## config.mk

```make
export PLATFORM = ihp-sg13g2
export DESIGN_NAME = microsequencer
export DESIGN_NICKNAME = d
export VERILOG_FILES = /design/src/rtl/microsequencer.sv
export SDC_FILE = /design/constraint.sdc
export NUM_CORES = 1
export LEC_CHECK = 0
export BUFFER_PORTS_ARGS = -buffer_cell sg13g2_buf_4
export CAP_MARGIN = 20
export CORE_UTILIZATION = 45
export CTS_BUF_LIST = sg13g2_buf_4 sg13g2_buf_8 sg13g2_buf_16
export CTS_CLUSTER_DIAMETER = 50
export CTS_CLUSTER_SIZE = 4
export DETAILED_ROUTE_END_ITERATION = 6
export HOLD_SLACK_MARGIN = 0.1
export PLACE_DENSITY = 0.71
export SLEW_MARGIN = 20
export SYNTH_ARGS = -nofsm -noshare
export SYNTH_HDL_FRONTEND = slang
export SYNTH_SLANG_ARGS = --single-unit
```

## constraint.sdc

```tcl
create_clock -name clk -period 3.4 [get_ports clk]
set_input_delay 1.02 -clock clk [delete_from_list [all_inputs] [get_ports clk]]
set_output_delay 1.02 -clock clk [all_outputs]
set_load 0.01 [all_outputs]
```

## src/rtl/microsequencer.sv

```systemverilog
// Microcoded sequencer: writable store + two opcode dispatch tables, one control word per cycle.
// Define MICROSEQ_WAIT_EN to let microwords with the wait bit stall on mem_ready.
module microsequencer #(
  parameter int CTRL_WIDTH  = 16,
  parameter int UADDR_WIDTH = 4,
  parameter int OP_WIDTH    = 6,
  parameter int FETCH_ADDR  = 0,
  localparam int PA_W = (UADDR_WIDTH > OP_WIDTH) ? UADDR_WIDTH : OP_WIDTH,
  localparam int MW_W = CTRL_WIDTH + 3
) (
  input  logic                   clk,
  input  logic                   rst,
  input  logic                   start,
  input  logic                   halt,
  input  logic [OP_WIDTH-1:0]    opcode,
  input  logic                   mem_ready,
  input  logic                   prog_we,
  input  logic [1:0]             prog_sel,
  input  logic [PA_W-1:0]        prog_addr,
  input  logic [MW_W-1:0]        prog_data,
  output logic [CTRL_WIDTH-1:0]  ctrl,
  output logic [UADDR_WIDTH-1:0] upc,
  output logic                   busy,
  output logic                   done,
  output logic                   err
);
  localparam int UDEPTH = 1 << UADDR_WIDTH;
  localparam int ODEPTH = 1 << OP_WIDTH;
  localparam logic [UADDR_WIDTH-1:0] FETCH_U = UADDR_WIDTH'(FETCH_ADDR);

  typedef enum logic [1:0] {S_IDLE, S_RUN, S_WAIT, S_ILLEGAL} state_t;

  state_t                 r_state, w_state_nxt;
  logic [UADDR_WIDTH-1:0] r_upc, w_upc_nxt;
  logic                   r_done, w_done_nxt;

  logic [MW_W-1:0]        r_store [UDEPTH];
  logic [UADDR_WIDTH:0]   r_disp1 [ODEPTH];
  logic [UADDR_WIDTH:0]   r_disp2 [ODEPTH];

  logic [MW_W-1:0]        w_mw;
  logic                   w_mw_wait;
  logic [CTRL_WIDTH-1:0]  w_mw_ctrl;
  logic [1:0]             w_mw_seq;
  logic [UADDR_WIDTH:0]   w_disp;
  logic                   w_prog_ok;
  logic                   w_stall;
  logic                   w_active;
  logic                   w_unused;

  // Microword layout: {wait, ctrl, seq[1:0]}
  assign w_mw      = r_store[r_upc];
  assign w_mw_wait = w_mw[MW_W-1];
  assign w_mw_ctrl = w_mw[MW_W-2:2];
  assign w_mw_seq  = w_mw[1:0];
  assign w_disp    = w_mw_seq[1] ? r_disp2[opcode] : r_disp1[opcode];

`ifdef MICROSEQ_WAIT_EN
  assign w_stall = w_mw_wait & ~mem_ready;
`else
  assign w_stall = 1'b0;
`endif
  assign w_unused = &{1'b0, mem_ready, w_mw_wait, prog_addr};

  assign w_prog_ok = prog_we & ((r_state == S_IDLE) | (r_state == S_ILLEGAL));

  // Tables are deliberately outside reset so a restart reuses the loaded program.
  always_ff @(posedge clk) begin
    if (w_prog_ok) begin
      case (prog_sel)
        2'b00:   r_store[prog_addr[UADDR_WIDTH-1:0]] <= prog_data;
        2'b01:   r_disp1[prog_addr[OP_WIDTH-1:0]]    <= prog_data[UADDR_WIDTH:0];
        2'b10:   r_disp2[prog_addr[OP_WIDTH-1:0]]    <= prog_data[UADDR_WIDTH:0];
        default: ;
      endcase
    end
  end

  always_ff @(posedge clk or posedge rst) begin
    if (rst) begin
      r_state <= S_IDLE;
      r_upc   <= FETCH_U;
      r_done  <= 1'b0;
    end else begin
      r_state <= w_state_nxt;
      r_upc   <= w_upc_nxt;
      r_done  <= w_done_nxt;
    end
  end

  always_comb begin
    w_state_nxt = r_state;
    w_upc_nxt   = r_upc;
    w_done_nxt  = 1'b0;
    case (r_state)
      S_IDLE, S_ILLEGAL: begin
        if (start) begin
          w_state_nxt = S_RUN;
          w_upc_nxt   = FETCH_U;
        end
      end
      S_RUN, S_WAIT: begin
        if (w_stall) begin
          w_state_nxt = S_WAIT;
        end else begin
          w_state_nxt = S_RUN;
          case (w_mw_seq)
            2'b00: w_upc_nxt = r_upc + UADDR_WIDTH'(1);
            2'b01, 2'b10: begin
              // Invalid dispatch entry parks the machine with upc left pointing at the culprit.
              if (w_disp[UADDR_WIDTH]) begin
                w_upc_nxt = w_disp[UADDR_WIDTH-1:0];
              end else begin
                w_state_nxt = S_ILLEGAL;
              end
            end
            default: begin
              w_upc_nxt  = FETCH_U;
              w_done_nxt = 1'b1;
              if (halt) begin
                w_state_nxt = S_IDLE;
              end
            end
          endcase
        end
      end
      default: w_state_nxt = S_IDLE;
    endcase
  end

  assign w_active = (r_state == S_RUN) | (r_state == S_WAIT);
  assign ctrl     = w_active ? w_mw_ctrl : '0;
  assign upc      = r_upc;
  assign busy     = w_active;
  assign done     = r_done;
  assign err      = (r_state == S_ILLEGAL);

endmodule

```

==> results.yml, run 1 <==
cts:
  cts_sinks: 935
  htree_levels: 6
  cts_resized: 0
  insertion_delay_ns: 0.42
  cts_tree: "built"
  postCtsSetupRepairBufs: 0
  cts_buffers: 319
  hold_buffers: 0
  cts_root_buffer: "buf_16"
  clk_pin_slew_ns: 0.02
  clockBufferDepth: 4
final_layout:
  fillCellCount: 8148
  multiInputGateArea_um2: 31500
  fin_util_pct: 58.2
  seqCellArea_um2: 45800
  fin_nets: 4348
  stdcell_count: 4336
  areaGrowthSynthToFinish_pct: 28.1
  drive_above_1_share_pct: 13.8
  diodes: 0
sta:
  rsz0062_at_grt: "no"
  max_slew_margin_pct: 68.9
  drv_fanout: 1
  period_minus_slack_ns: 3.05
  drv_slew: 0
  hold_viol_final: 0
  finalSetupViolCount: 0
  tightestPinTransition_ns: 0.781
  fin_tns_setup_ns: 0
  timing.fmax_mhz: 328
  finalClockSkew_ns: 0.0134
  fin_crit_sh_pct: 89.8
  whs_ns: 0.313
flow_run:
  maxCapViolations: 0
routing:
  drt_iter0_drc: 1420
  drt_wl_total_mm: 158
  antenna_left: 0
  drc_errors: 0
  vias: 26200
  firstDrtPassIters: 6
  via_per_inst: 6.05
  routedWlPerCell_um: 36.5
critical_path:
  crit_family: "buffers and inverters"
  worstPathCellList: "buf_2, buf_1, mux4_1, mux4_1, and2_1, buf_4"
  crit_path_max_fanout: 8
  worstSetupPathType: "reg2out"
  required_ns: 2.38
  start_kind: "register"
  cpPeakStageDelay_ns: 0.34
  slowest_stage: "dfrbpq_1"
  worst-path-buf-inv: 3
  critPathCaptureType: "primary output"
  crit_arrival_ns: 2.03
  crit_top_cell: "mux4_1"
synth:
  synthTopCellsByArea: "dfrbpq_1 57%, mux2_1 23%, mux4_1 11%"
  synthDistinctLibCells: 34
  avgSynthCellArea_um2: 27.6
  synthTopCellsByCount: "1029 x mux2_1, 935 x dfrbpq_1, 226 x mux4_1"
  synth_seq_cells: 935
  syn_area_um2: 80600
  syn_inst: 2917
  synth-seq-area-share_pct: 56.8
  yosysTopAreaCell: "dfrbpq_1"
  synth_ff_type: "dfrbpq_1"
  yosysWarnings: 1
  yosys.area.top_type_share_pct: 56.8
  yosysMostFrequentCell: "mux2_1"
power:
  p_switching_mw: 6.38
  power_frac_seq_pct: 41.6
  p_leak_nw: 5570
  p_comb_share_pct: 8.1
  ir_worst_vdd_mv: 6.93
  power_density_nw_per_um2: 372
  internal_power_mw: 32.0
  p_total_mw: 38.3
  switching_share_pct: 16.6
  clock_power_share_pct: 50.4
placement:
  gp_congestion: 0.458
  place_hpwl_mm: 111
  io_buffers: 59
  dp.cells: 3988
global_routing:
  grt_pass1_vias: 28900
  antenna_found_initial: 2
  grt_pass1_wl_mm: 233
  grt.overflow.total: 0
  grtUsageTotal_pct: 9.71
  grt_max_degree: 17
min_path:
  min_path_type: "reg2reg"
outcome:
  violations: "max-fanout violations"
  outcome: "complete, but fails checks"
floorplanning:
  num_rows: 111
  num_io_pins: 62
  die_w_um: 458
  start_util_pct: 45.4
  coreArea_um2: 177000
  die_area_um2: 210000
  die_h_um: 458
  nWellTaps: 0
==> path summary, 6_finish.rpt <==
kind | start | endpoint | slack [ns] | cells after the start
min in group asynchronous | rst | done | 1.03 | 2
min reg2reg | r_store[2][14] | r_store[2][14] | 0.31 | 1
max | upc[0] | ctrl[12] | 0.35 | 6
min | r_store[2][14] | r_store[2][14] | 0.31 | 1
max reg2reg | upc[0] | upc[1] | 0.82 | 10
max in group asynchronous | rst | upc[3] | 2.34 | 2
==> worst reg2reg max path, stage delays in order, from the launching register on <==
cell	delay (ns)
dfrbpq_1	0.34
buf_2	0.24
buf_1	0.22
buf_1	0.28
mux4_1	0.30
nand2_1	0.06
and4_1	0.24
nand2_1	0.21
a221oi_1	0.33
a221oi_1	0.12
o21ai_1	0.11
==> cells by family after synthesis <==
family                    Yosys count  share of synthesized area, %
xor gates and xnor gates            2                        0.0360
buffers and inverters             290                          4.03
AOI/OAI and AO/OA                  70                         0.914
DFF                               935                          56.8
other                               1                       0.00901
muxes                            1255                          33.9
and+or+nand+nor                   364                          4.31
==> through the flow <==
step           setup slack (ns)  area, um^2
2_1_floorplan              1.02       87300
3_3_place_gp              0.290       87900
3_5_place_dp              0.293       87900
4_1_cts                   0.213      103000
5_1_grt                   0.118      103000
6_report                  0.348      103000
==> final cells by class <==
cell class / instances / share of cell area (%)
multi-input combinational: 1691 / 30.5
clock buffer: 337 / 14.8
inverter: 13 / 0.0686
sequential: 935 / 44.4
clock inverter: 11 / 0.0686
timing repair buffer: 421 / 3.61
tie: 928 / 6.53
==> power groups by stage <==
stage / logic, mW / registers, mW / clock network (mW)
after CTS: 3.08 / 15.9 / 19.3
after global placement: 3.06 / 16.0 / 0
final: 3.10 / 15.9 / 19.3
after detailed placement: 3.06 / 16.0 / 0
after global routing: 3.27 / 16.0 / 19.9
after floorplan: 2.55 / 15.9 / 0
==> sequential cells by signal, indices dropped and copies added, names as in the netlist <==
| name | cells |
|---|---|
| r_disp1 | 320 |
| upc | 4 |
| r_store | 288 |
| done | 1 |
| r_disp2 | 320 |
| r_state | 2 |
==> metal layers <==
layer	GRT usage, %	vias to the layer above	routed length, um
Metal1	-	13600	-
Metal3	16.9	420	74900
Metal2	22.3	12200	79900
Metal4	0.132	10	3380
Metal5	0	-	63
==> layout by cell type, fill, tap and decap left out <==
| cell | instances |
|---|---|
| nand2b_1 | 15 |
| a22oi_1 | 14 |
| tiehi | 928 |
| nor2_2 | 125 |
| nand2_1 | 34 |
| buf_16 | 337 |
| mux2_1 | 1029 |
| or2_1 | 6 |
| buf_2 | 42 |
| a21oi_1 | 11 |
| nand4_1 | 5 |
| a221oi_1 | 12 |
| xnor2_1 | 2 |
| and3_1 | 2 |
| nor3_2 | 2 |
| nor4_1 | 13 |
| inv_1 | 18 |
| buf_1 | 305 |
| buf_8 | 6 |
| and2_1 | 24 |
| nor3_1 | 19 |
| a21o_1 | 3 |
| nand2b_2 | 9 |
| nand2_2 | 3 |
| or4_1 | 2 |
| inv_2 | 6 |
| buf_4 | 68 |
| nor2b_1 | 17 |
| dfrbpq_1 | 935 |
| and4_1 | 3 |
| nand3_1 | 12 |
| or3_1 | 1 |
| nor2_1 | 72 |
| mux4_1 | 226 |
| o21ai_1 | 30 |
(Power assumes the default switching activity.)
==> inputs of run 2 (changes only) <==
==> constraint.sdc (replaced) <==
create_clock -name clk -period 3.4 [get_ports clk]
set_input_delay 0.51 -clock clk [delete_from_list [all_inputs] [get_ports clk]]
set_output_delay 0.51 -clock clk [all_outputs]
set_load 0.01 [all_outputs]
==> run 2 against run 1 <==
Against the previous run: first-iteration DRC count fell by 15%; sequential share of layout area rose by 0.054 points; count of clock-buffer cells in the layout did not move; wire length fell by 0.76%; the flow still finishes with violations (max-fanout violations); critical path depth rose by 1; sequential power barely moved; highest routed layer unchanged; largest cell class unchanged; critical path type unchanged; design area fell by 0.12%.
==> results.yml, run 2 (synthesis gave the netlist of run 1 again) <==
cts:
  insertion_delay_ns: 0.42
  htree_levels: 6
  clk_pin_slew_ns: 0.02
  clockBufferDepth: 4
  cts_tree: "built"
  postCtsSetupRepairBufs: 0
  cts_root_buffer: "buf_16"
  cts_buffers: 320
  cts_sinks: 935
critical_path:
  cpPeakStageDelay_ns: 0.33
  crit_arrival_ns: 2.18
  reg2reg_depth: 7
  slowest_stage: "dfrbpq_1"
  required_ns: 2.89
  worstSetupPathType: "reg2out"
  rr_endpoint: "r_store[13][15]"
  worst-path-buf-inv: 4
  critPathCaptureType: "primary output"
  worstPathCellList: "buf_2, buf_1, buf_1, mux4_1, mux4_1, and2_1, buf_4"
  r2r_slack_ns: 0.90
  crit_path_max_fanout: 7
  timing.rr.start: "r_state[1]"
  start_kind: "register"
  crit_family: "buffers and inverters"
final_layout:
  design_area_um2: 103000
  diodes: 0
  drive_above_1_share_pct: 13.3
  areaGrowthSynthToFinish_pct: 27.9
  layout_commonest_cell: "mux2_1"
  fin_nets: 4340
  fin_util_pct: 58.1
  layout_common_cells: "1029 x mux2_1, 935 x dfrbpq_1, 928 x tiehi, 337 x buf_16, 312 x buf_1"
global_routing:
  grt_pass1_vias: 28800
  antenna_found_initial: 1
  grt.overflow.total: 0
  grt_max_degree: 17
  grtUsageTotal_pct: 9.60
  grt_pass1_wl_mm: 231
min_path:
  min_path_type: "in2reg"
  min-delay-start: "prog_data[5]"
  hold-path-endpoint: "r_store[3][5]"
  min_path_cells: 2
power:
  p_leak_nw: 5550
  power_density_nw_per_um2: 372
  p_total_mw: 38.3
  ir_worst_vdd_mv: 14.3
floorplanning:
  num_rows: 111
  coreArea_um2: 177000
  nWellTaps: 0
  start_util_pct: 45.4
  die_h_um: 458
  die_area_um2: 210000
  num_io_pins: 62
  die_w_um: 458
routing:
  routedWlPerCell_um: 36.3
  via_per_inst: 6.08
  drc_errors: 0
  drt_iter0_drc: 1200
  antenna_left: 0
  vias: 26300
  firstDrtPassIters: 5
  drt_wl_total_mm: 157
placement:
  place_hpwl_mm: 112
  io_buffers: 59
  gp_congestion: 0.455
  placed_area_um2: 87600
sta:
  timing.fmax_mhz: 372
  rsz0062_at_grt: "no"
  tightestPinTransition_ns: 0.674
  drv_fanout: 1
  fin_tns_setup_ns: 0
  hold_viol_final: 0
  drv_slew: 0
  period_minus_slack_ns: 2.69
  finalSetupViolCount: 0
  max_slew_margin_pct: 73.1
  finalClockSkew_ns: 0.0239
  fin_crit_sh_pct: 79.1
outcome:
  outcome: "complete, but fails checks"
  violations: "max-fanout violations"
flow_run:
  maxCapViolations: 0
-- run 2: cell types whose count changed in the layout (fill, tap and decap cells not counted), sizes merged --
cell	delta
buf	-17
dlygate4sd3	+8
inv	+4
-- run 2: stage by stage --
stage / setup slack (ns) / cells / hold WS [ns]
5_1_grt: 0.452 / 4331 / 0.104
6_report: 0.710 / 4331 / 0.280
3_5_place_dp: 0.703 / 3971 / 0.307
2_1_floorplan: 1.53 / 3844 / 0.297
3_3_place_gp: 0.705 / 3971 / 0.306
4_1_cts: 0.588 / 4323 / 0.182
-- run 2: routing by layer --
layer | global-route usage, % | share of wire, % | up-vias | wire length (um)
Metal1 | - | - | 13600 | -
Metal2 | 22.3 | 51 | 12300 | 80000
Metal3 | 16.4 | 47 | 402 | 73500
Metal4 | 0.140 | 2.1 | 10 | 3370
Metal5 | 0.0453 | 0.14 | - | 214
-- run 2: layout make-up --
type                       instances  area, um^2
clock buffer                     337       15300
fill                            8257       74300
inverter                          13        70.8
clock inverter                    15        92.5
sequential                       935       45800
timing repair buffer             412        3580
multi-input combinational       1691       31500
tie                              928        6740
-- run 2: worst register-to-register path: cells and delay by family, from the launching register on --
| family | cells | stage delay, ns |
|---|---|---|
| xor+xnor | 1 | 0.30 |
| buf+inv | 2 | 0.60 |
| flops | 1 | 0.19 |
| mux | 1 | 0.17 |
| simple gates | 3 | 1.13 |
-- run 2: worst max-delay path by stage --
stage	endpoint	slack, ns	startpoint	cells after the start
2_1_floorplan	ctrl[6]	1.53	upc[0]	6
3_3_place_gp	upc[0]	0.70	opcode[1]	11
3_5_place_dp	upc[0]	0.70	opcode[3]	10
4_1_cts	ctrl[3]	0.59	upc[0]	7
5_1_grt	ctrl[13]	0.45	upc[1]	7
6_report	ctrl[15]	0.71	upc[0]	7
-- run 2: where the power goes --
group,switching [mW],internal [mW],total (mW)
clock,4.93,14.4,19.3
combinational,1.22,1.88,3.10
sequential,0.220,15.7,15.9
total,6.36,32.0,38.3
-- run 2: repair_timing --
action | CTS | global route
endpoints found under the setup margin | 0 | 0
hold endpoints to repair | 0 | 14
hold buffers | 0 | 8
gates resized for setup | 0 | 0
==> inputs of run 3 (changes only) <==
--- a/config.mk
+++ b/config.mk
@@ -13,7 +13,7 @@
 export CTS_CLUSTER_SIZE = 4
 export DETAILED_ROUTE_END_ITERATION = 6
 export HOLD_SLACK_MARGIN = 0.1
-export PLACE_DENSITY = 0.71
+export PLACE_DENSITY = 0.73
 export SLEW_MARGIN = 20
 export SYNTH_ARGS = -nofsm -noshare
 export SYNTH_HDL_FRONTEND = slang
==> constraint.sdc (replaced) <==
create_clock -name clk -period 2.2 [get_ports clk]
set_input_delay 0.33 -clock clk [delete_from_list [all_inputs] [get_ports clk]]
set_output_delay 0.33 -clock clk [all_outputs]
set_load 0.01 [all_outputs]
==> run 3 against run 2 <==
Against the previous run: the flow still finishes with violations (max-fanout violations); sequential cell count unchanged; first-iteration DRC count up 10%; via count up 0.52%; die area unchanged; cell count up 1.7%; count of clock-buffer cells in the layout unchanged; register-to-register slack worse by 0.57 ns; clock power up 54%; global-route usage about the same; critical path type unchanged; largest cell class unchanged; largest power group unchanged; highest routed layer unchanged.
==> results.yml, run 3 (synthesis gave the netlist of run 1 again) <==
outcome:
  outcome: "complete, but fails checks"
  violations: "max-fanout violations"
sta:
  finalClockSkew_ns: 0.0118
  finalSetupViolCount: 0
  period_minus_slack_ns: 2.07
  max_slew_margin_pct: 80.8
  setup_slack_ns: 0.125
  drv_slew: 0
  rsz0062_at_grt: "yes"
  fin_crit_sh_pct: 94.3
  timing.fmax_mhz: 482
  drv_fanout: 1
  tightestPinTransition_ns: 0.482
  hold_viol_final: 0
  whs_ns: 0.171
critical_path:
  critPathCaptureType: "primary output"
  slowest_stage: "mux4_1"
  worst-path-buf-inv: 3
  crit_path_max_fanout: 7
  crit_family: "multiplexers"
  cpPeakStageDelay_ns: 0.28
  required_ns: 1.87
  worstPathCellList: "buf_4, buf_2, mux4_1, mux4_1, and2_1, buf_4"
  start_kind: "register"
  worstSetupPathType: "reg2out"
  crit_arrival_ns: 1.74
final_layout:
  drive_above_1_share_pct: 15.2
  seqCellArea_um2: 45800
  design_area_um2: 105000
  areaGrowthSynthToFinish_pct: 29.8
  multiInputGateArea_um2: 31500
  fin_nets: 4409
  layout_common_cells: "1029 x mux2_1, 934 x dfrbpq_1, 928 x tiehi, 339 x buf_16, 280 x buf_1"
  layout_commonest_cell: "mux2_1"
  diodes: 0
  fillCellCount: 8087
power:
  p_total_mw: 59.5
  internal_power_mw: 49.6
  power_density_nw_per_um2: 569
  p_switching_mw: 9.88
  clock_power_share_pct: 50.2
  power_frac_seq_pct: 41.4
  ir_worst_vdd_mv: 9.56
  switching_share_pct: 16.6
  p_leak_nw: 5510
  p_comb_share_pct: 8.5
floorplanning:
  num_rows: 111
  die_h_um: 458
  num_io_pins: 62
  die_area_um2: 210000
  nWellTaps: 0
  start_util_pct: 45.4
  coreArea_um2: 177000
  die_w_um: 458
flow_run:
  maxCapViolations: 0
cts:
  cts_buffers: 321
  cts_sinks: 935
  clk_pin_slew_ns: 0.02
  postCtsSetupRepairBufs: 0
  cts_tree: "built"
  cts_root_buffer: "buf_16"
  clockBufferDepth: 4
  htree_levels: 6
  insertion_delay_ns: 0.41
global_routing:
  antenna_found_initial: 0
  grt.overflow.total: 0
  grt_max_degree: 17
  grt_pass1_vias: 29200
  grt_pass1_wl_mm: 233
  grtUsageTotal_pct: 9.63
placement:
  place_hpwl_mm: 113
  place_ws_ns: -0.0424
  placed_area_um2: 88800
  gp_congestion: 0.466
  io_buffers: 59
routing:
  vias: 26500
  antenna_left: 0
  firstDrtPassIters: 5
  dr_wl_metal3_mm: 73.1
  metal4_length_mm: 3.13
  drt_iter0_drc: 1320
  drt_wl_total_mm: 158
  drt-metal2-wl_mm: 81.3
  drc_errors: 0
  routedWlPerCell_um: 35.8
  via_per_inst: 6.01
min_path:
  min_path_type: "in2reg"
## run 3: cell type report
cell class,instances,area share (%)
Sequential cell,935,43.8
Multi-Input combinational cell,1691,30.1
Clock buffer,337,14.6
Tie cell,928,6.44
Timing Repair Buffer,480,4.83
Clock inverter,19,0.109
Inverter,13,0.0694
## run 3: repair_timing
| item | in CTS | in global routing |
|---|---|---|
| hold endpoints to repair | 29 | 0 |
| pin swaps | 0 | 0 |
| endpoints found under the setup margin | 16 | 13 |
| hold buffers | 13 | 0 |
| gates resized for setup | 19 | 7 |
## run 3: worst paths after layout
path                       cells after the start  slack (ns)           from             end
max in group asynchronous                      2        1.80            rst          upc[2]
min in group asynchronous                      2        0.37            rst            done
hold / removal                                 3        0.17           halt      r_state[0]
setup reg to reg                               8        0.33     r_state[0]  r_store[2][10]
hold reg to reg                                1        0.31  r_disp1[8][0]   r_disp1[8][0]
setup / recovery                               6        0.13         upc[0]         ctrl[9]
## run 3: routing by layer
metal   global-route usage [%]  vias to the layer above  share of wire (%)
Metal1                       -                    13700                  -
Metal2                    22.4                    12300                 52
Metal3                    16.4                      377                 46
Metal4                   0.207                        7                2.0
Metal5                       0                        -              0.041
## run 3: stage by stage
| step | utilization [%] | cells | TNS (ns) |
|---|---|---|---|
| 2_1_floorplan | - | 3844 | 0 |
| 3_3_place_gp | 50.1 | 4034 | -0.101 |
| 3_5_place_dp | 50.1 | 4034 | -0.155 |
| 4_1_cts | 58.9 | 4403 | -0.0116 |
| 5_1_grt | 58.9 | 4403 | -0.0339 |
| 6_report | 58.9 | 4403 | 0 |
## run 3: power groups by stage
stage | sequential [mW] | clock, mW | combinational, mW
floorplan | 24.6 | 0 | 3.94
CTS | 24.6 | 29.9 | 4.97
global route | 24.7 | 30.7 | 5.31
global placement | 24.7 | 0 | 4.86
finish | 24.6 | 29.8 | 5.03
detailed placement | 24.7 | 0 | 4.87
## run 3: worst min-delay path, cell delays in order
cell and delay [ns]:
buf_4 0.08, a21o_1 0.10, o21ai_1 0.04
